==> src/rtl/pipe_add_if.sv <==
// pipe_add_if: operand/result stream bundle for pipe_add.
//
// Operand side : in_valid, in_ready, a, b, cin, sub
// Result side  : out_valid, out_ready, sum, cout
//
// The modport named "slave" belongs to the adder. It consumes operand beats
// and produces result beats. The modport named "master" belongs to whatever
// drives operands and accepts results.
interface pipe_add_if #(
  parameter int WIDTH = 100
);
  logic             in_valid;
  logic             in_ready;
  logic [WIDTH-1:0] a;
  logic [WIDTH-1:0] b;
  logic             cin;
  logic             sub;
  logic             out_valid;
  logic             out_ready;
  logic [WIDTH-1:0] sum;
  logic             cout;

  modport master (
    output in_valid, a, b, cin, sub, out_ready,
    input  in_ready, out_valid, sum, cout
  );

  modport slave (
    input  in_valid, a, b, cin, sub, out_ready,
    output in_ready, out_valid, sum, cout
  );
endinterface

==> src/rtl/pipe_add.sv <==
// pipe_add: pipelined ripple-segment adder/subtractor on a valid/ready stream.
//
//   {cout, sum} = a + (sub ? ~b : b) + cin
//
// The operand word is cut into SEG-bit segments, and one segment is added per
// pipeline stage. The carry between stages is registered, so the longest path
// is a single SEG-bit ripple. STAGES = ceil(WIDTH/SEG). A beat accepted at a
// clock edge leaves the pipeline STAGES edges later, counting the capture edge.
//
// Ports:
//   clk  - sole clock, rising edge
//   rst  - synchronous, active-high reset; clears every valid bit and the
//          visible sum/cout
//   s    - pipe_add_if.slave:
//          in_valid/in_ready/a/b/cin/sub    operand beat
//          out_valid/out_ready/sum/cout     result beat
//
// Flow control: the whole pipeline advances together unless the final stage
// holds a result the consumer refuses. in_ready is that advance signal, so it
// depends only on out_valid/out_ready, never on in_valid.
module pipe_add #(
  parameter int WIDTH = 100,
  parameter int SEG   = 25
) (
  input logic       clk,
  input logic       rst,
  pipe_add_if.slave s
);

  localparam int STAGES = (WIDTH + SEG - 1) / SEG;

  logic             advance;
  logic [WIDTH-1:0] b_eff;

  assign advance    = !(s.out_valid && !s.out_ready);
  assign s.in_ready = advance;

  // B is inverted once, at capture. Later stages only ever see B'.
  assign b_eff = s.sub ? ~s.b : s.b;

  // Stage k adds bits [HI:LO] and stores the finished low word [HI:0] and
  // its carry. It also stores whatever operand bits above HI are still
  // unsummed (REM of them). The last stage has none left to store.
  for (genvar k = 0; k < STAGES; k++) begin : g_stage
    localparam int LO  = k * SEG;
    localparam int HI  = (LO + SEG > WIDTH) ? WIDTH - 1 : LO + SEG - 1;
    localparam int SW  = HI - LO + 1;
    localparam int REM = WIDTH - 1 - HI;

    logic          vld_in;
    logic          cy_in;
    logic [SW-1:0] seg_a;
    logic [SW-1:0] seg_b;
    logic [SW:0]   seg_sum;
    logic [HI:0]   acc_d;

    logic          vld_q;
    logic          cy_q;
    logic [HI:0]   acc_q;

    if (k == 0) begin : g_head
      assign vld_in = s.in_valid;
      assign cy_in  = s.cin;
      assign seg_a  = s.a[HI:0];
      assign seg_b  = b_eff[HI:0];
      assign acc_d  = seg_sum[SW-1:0];
    end else begin : g_body
      // Segment k occupies the low SW bits of the predecessor's leftover
      // operands. The finished low word is passed along unchanged.
      assign vld_in = g_stage[k-1].vld_q;
      assign cy_in  = g_stage[k-1].cy_q;
      assign seg_a  = g_stage[k-1].g_rest.opa_q[SW-1:0];
      assign seg_b  = g_stage[k-1].g_rest.opb_q[SW-1:0];
      assign acc_d  = {seg_sum[SW-1:0], g_stage[k-1].acc_q};
    end

    // One extra bit so the segment carry falls out of the add.
    assign seg_sum = {1'b0, seg_a} + {1'b0, seg_b} + {{SW{1'b0}}, cy_in};

    // NOTE: state is updated with non-blocking assignments so that every
    // stage samples its predecessor's value from before this clock edge.
    always_ff @(posedge clk) begin
      if (rst) begin
        vld_q <= 1'b0;
        cy_q  <= 1'b0;
        acc_q <= '0;
      end else if (advance) begin
        vld_q <= vld_in;
        cy_q  <= seg_sum[SW];
        acc_q <= acc_d;
      end
    end

    if (REM > 0) begin : g_rest
      logic [REM-1:0] opa_d;
      logic [REM-1:0] opb_d;
      logic [REM-1:0] opa_q;
      logic [REM-1:0] opb_q;

      if (k == 0) begin : g_cap
        assign opa_d = s.a[WIDTH-1:HI+1];
        assign opb_d = b_eff[WIDTH-1:HI+1];
      end else begin : g_fwd
        assign opa_d = g_stage[k-1].g_rest.opa_q[REM+SW-1:SW];
        assign opb_d = g_stage[k-1].g_rest.opb_q[REM+SW-1:SW];
      end

      // NOTE: the pending-operand registers have no reset. Their contents
      // matter only under a set valid bit, and reset clears every valid bit.
      always_ff @(posedge clk) begin
        if (advance) begin
          opa_q <= opa_d;
          opb_q <= opb_d;
        end
      end
    end
  end

  // The final stage holds the whole aligned word.
  assign s.out_valid = g_stage[STAGES-1].vld_q;
  assign s.sum       = g_stage[STAGES-1].acc_q;
  assign s.cout      = g_stage[STAGES-1].cy_q;

endmodule

==> src/flat_wrapper.sv <==
// flat-port wrapper written by rule: the top's interface ports become plain ports
module pipe_add_flat 
#(
  parameter int WIDTH = 100,
  parameter int SEG   = 25
)
  (clk, rst, s_in_valid, s_a, s_b, s_cin, s_sub, s_out_ready, s_in_ready, s_out_valid, s_sum, s_cout);
  pipe_add_if #(.WIDTH(WIDTH)) s_i ();
  input logic clk;
  input logic rst;
  input wire logic [$bits(s_i.in_valid)-1:0] s_in_valid;
  input wire logic [$bits(s_i.a)-1:0] s_a;
  input wire logic [$bits(s_i.b)-1:0] s_b;
  input wire logic [$bits(s_i.cin)-1:0] s_cin;
  input wire logic [$bits(s_i.sub)-1:0] s_sub;
  input wire logic [$bits(s_i.out_ready)-1:0] s_out_ready;
  output wire logic [$bits(s_i.in_ready)-1:0] s_in_ready;
  output wire logic [$bits(s_i.out_valid)-1:0] s_out_valid;
  output wire logic [$bits(s_i.sum)-1:0] s_sum;
  output wire logic [$bits(s_i.cout)-1:0] s_cout;
  assign s_i.in_valid = s_in_valid;
  assign s_i.a = s_a;
  assign s_i.b = s_b;
  assign s_i.cin = s_cin;
  assign s_i.sub = s_sub;
  assign s_i.out_ready = s_out_ready;
  assign s_in_ready = s_i.in_ready;
  assign s_out_valid = s_i.out_valid;
  assign s_sum = s_i.sum;
  assign s_cout = s_i.cout;
  pipe_add #(.WIDTH(WIDTH), .SEG(SEG)) u_core (.clk(clk), .rst(rst), .s(s_i));
endmodule
==> config.mk <==
export PLATFORM = asap7
export DESIGN_NAME = pipe_add_flat
export DESIGN_NICKNAME = d
export VERILOG_FILES = /design/src/rtl/pipe_add_if.sv /design/src/rtl/pipe_add.sv /design/src/flat_wrapper.sv
export SDC_FILE = /design/constraint.sdc
export NUM_CORES = 1
export LEC_CHECK = 0
export BUFFER_PORTS_ARGS = -buffer_cell BUFx2_ASAP7_75t_R
export CORE_MARGIN = 1
export CORE_UTILIZATION = 65
export CORNER = BC
export DETAILED_ROUTE_END_ITERATION = 7
export GPL_TIMING_DRIVEN = 0
export PLACE_DENSITY_LB_ADDON = 0.1
export SYNTH_ARGS = -nofsm -noshare
export SYNTH_HDL_FRONTEND = slang
export SYNTH_SLANG_ARGS = --single-unit
==> constraint.sdc <==
# times in ps, capacitances in fF
create_clock -name clk -period 940 [get_ports clk]
set_input_delay 47 -clock clk [delete_from_list [all_inputs] [get_ports clk]]
set_output_delay 47 -clock clk [all_outputs]
set_load 2 [all_outputs]
==> flow_summary_export.csv, run 1 <==
group,metric,value,unit
outcome,outcome,"finished, final reports clean",
cells_and_area,seqCellArea,163,um2
synthesis,syn-instance-count,3098,
synthesis,syn_area_per_cell,0.135,um2
setup_path,cp-start-kind,"input pin",
synthesis,synth_flop_cell,"DFFHQNx1",
placed_design,dp_hpwl,7.03,mm
setup_path,crit_type,"input pin to register",
clocking,cts_tree,"done",
floorplan,pin_count,309,
timing,finalCritPeriodShare,46.0,%
setup_path,cp.required,1011,ps
grt,grt_pass1_wl,14.2,mm
synthesis,syn_area,419,um2
synthesis,ys_seq_area_share,38.9,%
timing,drv_slew,0,
clocking,path_clk_slew,19,ps
timing,fin_skew,10.2,ps
placed_design,port_buffers,301,
cells_and_area,finalNetCount,3892,
detailed_routing,drtAntennaViolNets,0,
synthesis,synthDistinctLibCells,39,
min_path,hold_class,"input pin to register",
power_and_ir_drop,power_density,5400,mW/mm2
timing,fmax,2310,MHz
detailed_routing,drc_errors,0,
timing,rsz0062_at_grt,"no",
synthesis,synth_seq_cells,558,
synthesis,synth_comb_area_leader,"compound AO/OA/AOI/OAI gates",
timing,period_needed,433,ps
synthesis,synth_top_area_cell,"DFFHQNx1",
timing,setup_tns,0,ps
placed_design,routabilityCongestion,0.591,
floorplan,rows,93,
power_and_ir_drop,p_int,1.84,mW
synthesis,synthTopCellsByArea,"DFFHQNx1, XOR2x2, OA211x2, AO21x1, NAND2x1",
floorplan,initial_core_util,65.8,%
setup_path,cp_max_fo,10,
grt,grt_pass1_vias,27500,
cells_and_area,multi_input_area,232,um2
power_and_ir_drop,p_leak,310,nW
synthesis,async_flop_share,0,%
flow_run,max-cap-violations,0,
clocking,cts-root-buf,"BUFx8",
timing,final-hold-violation-count,0,
grt,grt_overflow,0,
power_and_ir_drop,power_frac_clock,25.2,%
cells_and_area,syn2layout_area_growth,14.1,%
clocking,numCtsBuffers,27,
setup_path,cp.arrival,504,ps
synthesis,synth_top_area_share,38.9,%
clocking,ctsResizeCount,0,
clocking,insertion_delay,78,ps
synthesis,yosysWarningCount,1,
power_and_ir_drop,sw_frac_of_total,28.8,%
grt,grt_usage,14.3,%
cells_and_area,n_fill_cell,3184,
cells_and_area,drive_gt1_share,48.3,%
setup_path,worstSetupEndpointType,"register",
timing,worst_slew_pin_slew,81.6,ps
timing,setup_viol,0,
cells_and_area,diodes,0,
detailed_routing,drt_pre_antenna_iters,5,
power_and_ir_drop,pwr-share-seq,45.0,%
clocking,clock-sinks,558,
power_and_ir_drop,p_switching,0.743,mW
floorplan,dieArea,750,um2
floorplan,die_w,27.4,um
synthesis,synth_nets,3312,
floorplan,coreArea,636,um2
synthesis,synth_xor_xnor_area_share,10.7,%
synthesis,synthSimpleGateAreaFrac,18.4,%
detailed_routing,wl_per_cell,2.34,um
power_and_ir_drop,peakVddDrop,2350,uV
synthesis,synth_fa_ha_area_share,2.74,%
floorplan,die_y,27.4,um
clocking,clock_path_buffers,3,
detailed_routing,vias,29500,
grt,grt_max_degree,28,
timing,max_slew_margin,74.5,%
clocking,h-tree-depth,1,
power_and_ir_drop,p_comb_share,29.8,%
power_and_ir_drop,p_total,2.58,mW
detailed_routing,routed_wl,9.21,mm
synthesis,synth-compound-area-share,23.6,%
detailed_routing,drtIter0Drc,730,
detailed_routing,vias_per_cell,7.49,
cells in the final DEF, fill, tap and decap left out, drive strengths merged, types with 3 or more instances in the layout:
master	count
OA21	88
OAI21	30
AND3	34
AND2	255
DFFHQN	558
OA211	214
AO22	16
OR2	70
AOI211	7
OR3	35
AO21	281
NAND3	14
AOI221	5
AOI21	172
OA22	7
OAI22	3
NAND2	263
AND4	14
MAJ	75
OA31	12
AO221	35
AO32	16
BUF	774
INV	244
XNOR2	117
FA	8
NOR2	179
XOR2	161
cell usage after synthesis, types with 75 or more instances:
cell / n
XNOR2x2: 115
XOR2x2: 161
NOR2x1: 179
INVx1: 237
MAJx2: 75
NAND2x1: 263
BUFx2: 171
OA21x2: 88
OA211x2: 214
AND2x2: 255
AO21x1: 281
AOI21x1: 172
DFFHQNx1: 558
cell families after synthesis:
logic type,count (synthesis)
AOI/OAI and AO/OA,893
and+or+nand+nor,867
DFF,558
buffers and inverters,419
xor gates and xnor gates,278
adders and majority gates,83
layer usage:
layer	GRT usage [%]	wire length (um)
M4	2.84	982
M2	33.7	3410
M3	30.1	4520
M5	3.05	301
M7	0	1
M6	0	0
critical path, stage by stage:
cell and delay, ps:
BUFx6f 12, BUFx3 20, BUFx3 22, BUFx2 32, BUFx2 35, BUFx2 36
XOR2x2 32, FAx1 15, INVx1 15, FAx1 18, INVx1 13, OR2x2 21
MAJx2 22, AO32x2 31, OA211x2 31, OA211x2 27, OR3x1 22, AO32x1 24
worst paths after layout:
path,startpoint,endpoint,slack (ps),depth (start not counted)
max,s_sub,u_core.g_stage[0].acc_q[20],507,18
min,s_a[32],u_core.g_stage[0].g_rest.opa_q[7],3,4
max reg2reg,u_core.g_stage[0].cy_q,u_core.g_stage[1].acc_q[49],641,12
min reg2reg,u_core.g_stage[1].g_rest.opb_q[27],u_core.g_stage[2].g_rest.opb_q[2],28,1
flip-flops by register name, summed over array words and instances (netlist names):
name	count
u_core.g_stage.acc_q	150
u_core.g_stage.g_rest.opa_q	150
u_core.s.out_valid	1
u_core.s.cout	1
u_core.s.sum	100
u_core.g_stage.vld_q	3
u_core.g_stage.cy_q	3
u_core.g_stage.g_rest.opb_q	150
power groups by stage:
stage | clock [mW] | sequential [mW] | combinational, mW
after floorplan | 0 | 1.18 | 0.631
after global placement | 0 | 1.19 | 0.733
after detailed placement | 0 | 1.19 | 0.741
after CTS | 0.651 | 1.16 | 0.765
after global routing | 0.675 | 1.17 | 0.798
final | 0.651 | 1.16 | 0.769
stage by stage:
step / setup WS (ps) / hold WS [ps] / instance area (um2) / utilization (%) / cells
2_1_floorplan: 497 / 34.6 / 419 / - / 3098
3_3_place_gp: 443 / 35.4 / 447 / 70.4 / 3632
3_5_place_dp: 437 / 35.5 / 447 / 70.4 / 3632
4_1_cts: 521 / 0.0909 / 477 / 75.0 / 3917
5_1_grt: 504 / -0.381 / 478 / 75.2 / 3932
6_report: 507 / 2.50 / 478 / 75.2 / 3932
repair_timing:
item,in CTS,in global routing
hold buffers,235,15
setup buffers,0,0
hold endpoints to repair,143,15
final cells by class:
cell class	count	share of cell area [%]
Multi-Input combinational cell	2121	48.6
Sequential cell	558	34.0
Timing Repair Buffer	551	8.40
Buffer	181	2.83
Clock buffer	42	2.31
Inverter	238	2.18
Tap cell	233	1.42
Clock inverter	8	0.262
Note: power is estimated with default switching activity, not from simulation.
==> inputs of run 2 (changes only) <==
Settings changed: CORE_UTILIZATION 65 to 54.
Clock period 940 ps to 380 ps, I/O delays scaled along.
==> run 2 against run 1 <==
Effect of this change: the flow now finishes with violations (hold timing); sequential share of layout area down 2.1 points; combinational power rose to 2.7 times the previous value; first-iteration DRC count down 2.7%; core utilization down 8.7 points; via count up 6.0%; hold slack worse by 4.5 ps; largest power group unchanged; highest routed layer is now M5.
==> flow_summary_export.csv, run 2 (same netlist as run 1, synthesis figures left out) <==
group,metric,value,unit
timing,finalCritPeriodShare,94.2,%
clocking,clock-sinks,558,
clocking,h-tree-depth,1,
setup_path,cp.required,447,ps
floorplan,dieArea,891,um2
detailed_routing,wl_m3,5.10,mm
timing,setup_viol,0,
setup_path,cp-start-kind,"input pin",
placed_design,dp_hpwl,7.31,mm
power_and_ir_drop,sw_frac_of_total,28.6,%
cells_and_area,diodes,0,
detailed_routing,vias,31200,
floorplan,die_y,29.8,um
cells_and_area,design_area,509,um2
detailed_routing,drtIter0Drc,710,
timing,final-hold-violation-count,1,
cells_and_area,instances_no_fill,4355,
detailed_routing,routed_wl,10.1,mm
clocking,path_clk_slew,16,ps
timing,fin_skew,9.37,ps
timing,worst_slew_pin_slew,90.5,ps
power_and_ir_drop,p_switching,1.90,mW
power_and_ir_drop,power_density,13000,mW/mm2
detailed_routing,wl_per_cell,2.32,um
cells_and_area,mostFrequentLayoutCells,"BUFx2, DFFHQNx1, AO21x1",
setup_path,cp.arrival,425,ps
clocking,cts_tree,"done",
grt,grt_usage,13.3,%
cells_and_area,drive_gt1_share,53.4,%
floorplan,coreArea,766,um2
outcome,violations,"hold timing",
setup_path,crit_type,"input pin to register",
setup_path,slowest_delay,31,ps
clocking,clock_path_buffers,3,
placed_design,post_dp_cell_area,448,um2
setup_path,cp_common_cell,"BUFx6f",
power_and_ir_drop,p_leak,329,nW
grt,grt_pass1_wl,15.3,mm
power_and_ir_drop,p_comb_share,30.7,%
floorplan,initial_core_util,54.7,%
placed_design,port_buffers,301,
floorplan,rows,102,
floorplan,pin_count,309,
timing,setup_slack,21.9,ps
cells_and_area,final_common_cell,"BUFx2",
placed_design,routabilityCongestion,0.609,
detailed_routing,dr_wl_m4,787,um
timing,max_slew_margin,71.7,%
clocking,insertion_delay,80,ps
cells_and_area,finalNetCount,4292,
setup_path,cp_max_fo,10,
timing,period_needed,358,ps
clocking,cts-root-buf,"BUFx8",
grt,grt_overflow,0,
grt,grt_max_degree,27,
cells_and_area,largestRegisters,"u_core.g_stage.acc_q: 150 flops, u_core.g_stage.g_rest.opa_q: 150 flops, u_core.g_stage.g_rest.opb_q: 150 flops",
cells_and_area,syn2layout_area_growth,21.6,%
timing,drv_slew,0,
setup_path,path_cells,"BUFx6f -> BUFx3 -> BUFx4f -> BUFx6f -> BUFx6f -> BUFx4f -> XOR2x2 -> FAx1 -> INVx1 -> FAx1 -> INVx1 -> OR2x2 -> MAJx2 -> AO32x2 -> OA211x2 -> OA21x2 -> OR3x1 -> AOI21x1 -> BUFx2",
timing,rsz0062_at_grt,"no",
power_and_ir_drop,pwr-share-seq,43.2,%
timing,fmax,2790,MHz
detailed_routing,wl_m2,3.92,mm
setup_path,cpMaxStageDelayCell,"OA211x2",
power_and_ir_drop,p_int,4.74,mW
power_and_ir_drop,power_frac_clock,26.1,%
clocking,numCtsBuffers,28,
floorplan,die_w,29.8,um
min_path,hold_class,"input pin to register",
detailed_routing,drtAntennaViolNets,0,
timing,whs,-1.96,ps
power_and_ir_drop,peakVddDrop,8410,uV
detailed_routing,drt_pre_antenna_iters,4,
detailed_routing,vias_per_cell,7.17,
placed_design,pre_cts_ws,-48.4,ps
flow_run,max-cap-violations,0,
outcome,outcome,"finished, violations left",
setup_path,worstSetupEndpointType,"register",
placed_design,dp_cells,3655,
grt,grt_pass1_vias,29100,
detailed_routing,drc_errors,0,
-- run 2: cell count changes in the layout (fill, tap and decap cells not counted), moves of 2 or more --
cell,before,now
BUFx2,728,1120
BUFx4f,3,5
CKINVDCx5p33,2,0
BUFx16f,24,26
BUFx6f,3,5
BUFx12,3,5
-- run 2: per-stage QoR --
step	power (mW)	TNS (ps)	util [%]
floorplan	4.47	0	-
global placement	4.77	-298	58.5
detailed placement	4.79	-330	58.5
CTS	6.63	0	66.4
global route	6.79	0	66.5
finish	6.64	0	66.5
-- run 2: per-layer routing --
metal | global-route usage, % | vias up | part of all wire, %
M7 | 0 | - | 0
M6 | 0 | 0 | 0
M5 | 2.26 | 0 | 2.8
M4 | 2.04 | 235 | 7.8
M3 | 29.0 | 1642 | 51
M2 | 30.7 | 17100 | 39
M1 | - | 12300 | -
-- run 2: final timing paths --
check                                startpoint                           endpoint  slack, ps  cells past startpoint
max                                       s_sub        u_core.g_stage[0].acc_q[12]         22                     19
min                                      s_a[1]         u_core.g_stage[0].acc_q[1]         -2                      4
max reg2reg              u_core.g_stage[0].cy_q        u_core.g_stage[1].acc_q[49]         76                     12
min reg2reg  u_core.g_stage[1].g_rest.opb_q[33]  u_core.g_stage[2].g_rest.opb_q[8]         30                      1
-- run 2: worst max-delay path: cells and delay by family --
family	cells	cell delay, ps
AND/OR/NAND/NOR	2	45
buffers and inverters	9	156
adder cells (fa/ha/maj)	3	56
AO/OA/AOI/OAI	4	92
XOR/XNOR	1	29
-- run 2: final cells by class --
class	instances	area [um2]
clock buffer	43	12.3
clock inverter	8	0.977
tap	256	7.46
timing repair buffer	950	69.3
fill	3825	257
multi-input combinational	2121	232
sequential	558	163
buffer	181	13.7
inverter	238	10.4
-- run 2: power groups by stage --
| stage | clock network, mW | logic (mW) | registers [mW] |
|---|---|---|---|
| global route | 1.79 | 2.12 | 2.89 |
| detailed placement | 0 | 1.84 | 2.94 |
| CTS | 1.73 | 2.03 | 2.87 |
| floorplan | 0 | 1.56 | 2.91 |
| finish | 1.73 | 2.04 | 2.87 |
| global placement | 0 | 1.83 | 2.94 |
-- run 2: repair_timing --
item,CTS,global route
setup buffers,0,0
endpoints found under the setup margin,0,1
hold buffers,647,2
hold endpoints to repair,184,2
gates resized for setup,0,1
==> inputs of run 3 (changes only) <==
Settings changed: BUFFER_PORTS_ARGS -buffer_cell BUFx2_ASAP7_75t_R to -buffer_cell BUFx4_ASAP7_75t_R.
==> run 3 against run 2 <==
Effect of this change: the flow now finishes without violations; global-route usage down 0.062 points; non-clock buffer count down 65; count of clock-buffer cells in the layout up 3; wire length down 0.88%; first-iteration DRC count down 2.1%; sequential cell count unchanged; clock skew up 3.3 ps; worst setup slack worse by 5.6 ps; critical path type is now register to output port; critical endpoint is now s_in_ready; largest cell class unchanged; largest power group unchanged.
==> flow_summary_export.csv, run 3 (same netlist as run 1, synthesis figures left out) <==
group,metric,value,unit
cells_and_area,design_area,512,um2
timing,fin_skew,12.6,ps
setup_path,ff2ff_setup_slack,76,ps
cells_and_area,finish.utilization,66.8,%
min_path,whs_path_depth,5,
timing,final-hold-violation-count,0,
detailed_routing,drtIter0Drc,695,
floorplan,die_y,29.8,um
cells_and_area,diodes,0,
power_and_ir_drop,p_total,6.57,mW
cells_and_area,finalNetCount,4227,
min_path,worstHoldStart,"s_b[99]",
floorplan,dieArea,891,um2
timing,rsz0062_at_grt,"no",
placed_design,port_buffers,301,
outcome,outcome,"finished, final reports clean",
flow_run,max-cap-violations,0,
grt,grt_pass1_vias,29100,
clocking,cts_tree,"done",
grt,grt_usage,13.2,%
setup_path,reg2reg_depth,12,
placed_design,post_dp_cell_area,457,um2
power_and_ir_drop,peakVddDrop,6130,uV
floorplan,initial_core_util,54.7,%
power_and_ir_drop,p_leak,334,nW
timing,setup_viol,0,
floorplan,die_w,29.8,um
setup_path,r2r-start,"u_core.g_stage[0].cy_q",
min_path,hold_class,"input pin to register",
setup_path,cp-start-kind,"register",
floorplan,pin_count,309,
clocking,numCtsBuffers,28,
placed_design,pre_cts_ws,-45.9,ps
cells_and_area,n_fill_cell,3880,
setup_path,r2r_end,"u_core.g_stage[1].acc_q[49]",
cells_and_area,largestRegisters,"u_core.g_stage.acc_q: 150 flops, u_core.g_stage.g_rest.opa_q: 150 flops, u_core.g_stage.g_rest.opb_q: 150 flops",
detailed_routing,drtAntennaViolNets,0,
min_path,hold_end,"u_core.g_stage[0].g_rest.opb_q[74]",
cells_and_area,mostFrequentLayoutCells,"BUFx2, DFFHQNx1, BUFx4",
setup_path,crit_type,"register to output port",
grt,grt_overflow,0,
clocking,clock-sinks,558,
cells_and_area,final_common_cell,"BUFx2",
detailed_routing,wl_per_cell,2.33,um
detailed_routing,dr_wl_m4,916,um
detailed_routing,drc_errors,0,
timing,whs,2.49,ps
timing,worst_slew_pin_slew,90.2,ps
detailed_routing,vias_per_cell,7.25,
detailed_routing,wl_m3,4.99,mm
clocking,path_clk_slew,14,ps
placed_design,dp_hpwl,7.37,mm
timing,fmax,2750,MHz
setup_path,cp.arrival,345,ps
clocking,postCtsSetupRepairBufs,0,
detailed_routing,vias,31100,
cells_and_area,syn2layout_area_growth,22.2,%
timing,drv_slew,0,
timing,setup_slack,16.3,ps
setup_path,cp.required,361,ps
detailed_routing,drt_pre_antenna_iters,5,
floorplan,coreArea,766,um2
detailed_routing,wl_m2,3.79,mm
timing,max_slew_margin,71.8,%
grt,grt_pass1_wl,15.2,mm
cells_and_area,drive_gt1_share,52.6,%
detailed_routing,routed_wl,9.99,mm
setup_path,worstSetupEndpointType,"output port",
clocking,cts-root-buf,"BUFx8",
power_and_ir_drop,power_density,12800,mW/mm2
timing,finalCritPeriodShare,95.7,%
timing,period_needed,364,ps
placed_design,routabilityCongestion,0.610,
grt,grt_max_degree,27,
clocking,h-tree-depth,1,
clocking,clock_path_buffers,3,
clocking,insertion_delay,82,ps
setup_path,cp_max_fo,10,
floorplan,rows,102,
## run 3: layer usage
| metal | vias up | part of all wire (%) | GRT usage [%] |
|---|---|---|---|
| M6 | 0 | 0 | 0 |
| M5 | 2 | 3.0 | 2.44 |
| M2 | 16900 | 38 | 30.7 |
| M1 | 12200 | - | - |
| M4 | 268 | 9.2 | 2.60 |
| M7 | - | 0 | 0 |
| M3 | 1727 | 50 | 28.2 |
## run 3: how the worst max path moves through the flow
stage | from | to | slack, ps | cells past startpoint
CTS | u_core.s.out_valid | s_in_ready | 4 | 6
global route | u_core.s.out_valid | s_in_ready | 8 | 6
global placement | s_sub | u_core.g_stage[0].acc_q[20] | -45 | 18
detailed placement | s_sub | u_core.g_stage[0].acc_q[20] | -46 | 18
finish | u_core.s.out_valid | s_in_ready | 16 | 6
floorplan | s_sub | u_core.g_stage[0].acc_q[20] | 2 | 18
## run 3: through the flow
stage,instances,setup TNS (ps)
finish,4291,0
global route,4291,0
CTS,4291,0
detailed placement,3655,-302
global placement,3655,-291
floorplan,3098,0
## run 3: final cells by class
cell class,instances,area (um2),share of cell area (%)
plain buffers,181,13.7,2.68
clock buffers,46,11.3,2.21
clock inverters,6,0.583,0.114
inverters,238,10.4,2.04
multi-input cells,2121,232,45.4
flip-flops and latches,558,163,31.8
well taps,256,7.46,1.46
repair buffers,885,73.3,14.3
## run 3: worst max-delay path, cell delays in order (launching register included)
cell and delay [ps]:
DFFHQNx1 58, NOR2x2 30, INVx1 33, BUFx2 35, BUFx2 35, BUFx2 36
BUFx4 28
## run 3: where the power goes
group	switching [mW]	internal, mW	leakage (nW)
logic	0.846	1.23	236
clock network	0.777	0.838	11.5
registers	0.250	2.62	87.0
## run 3: what timing repair did
item,CTS,global route
gates resized for setup,0,1
setup endpoints to repair,0,1
endpoints found under the hold margin,178,0
hold buffers,584,0
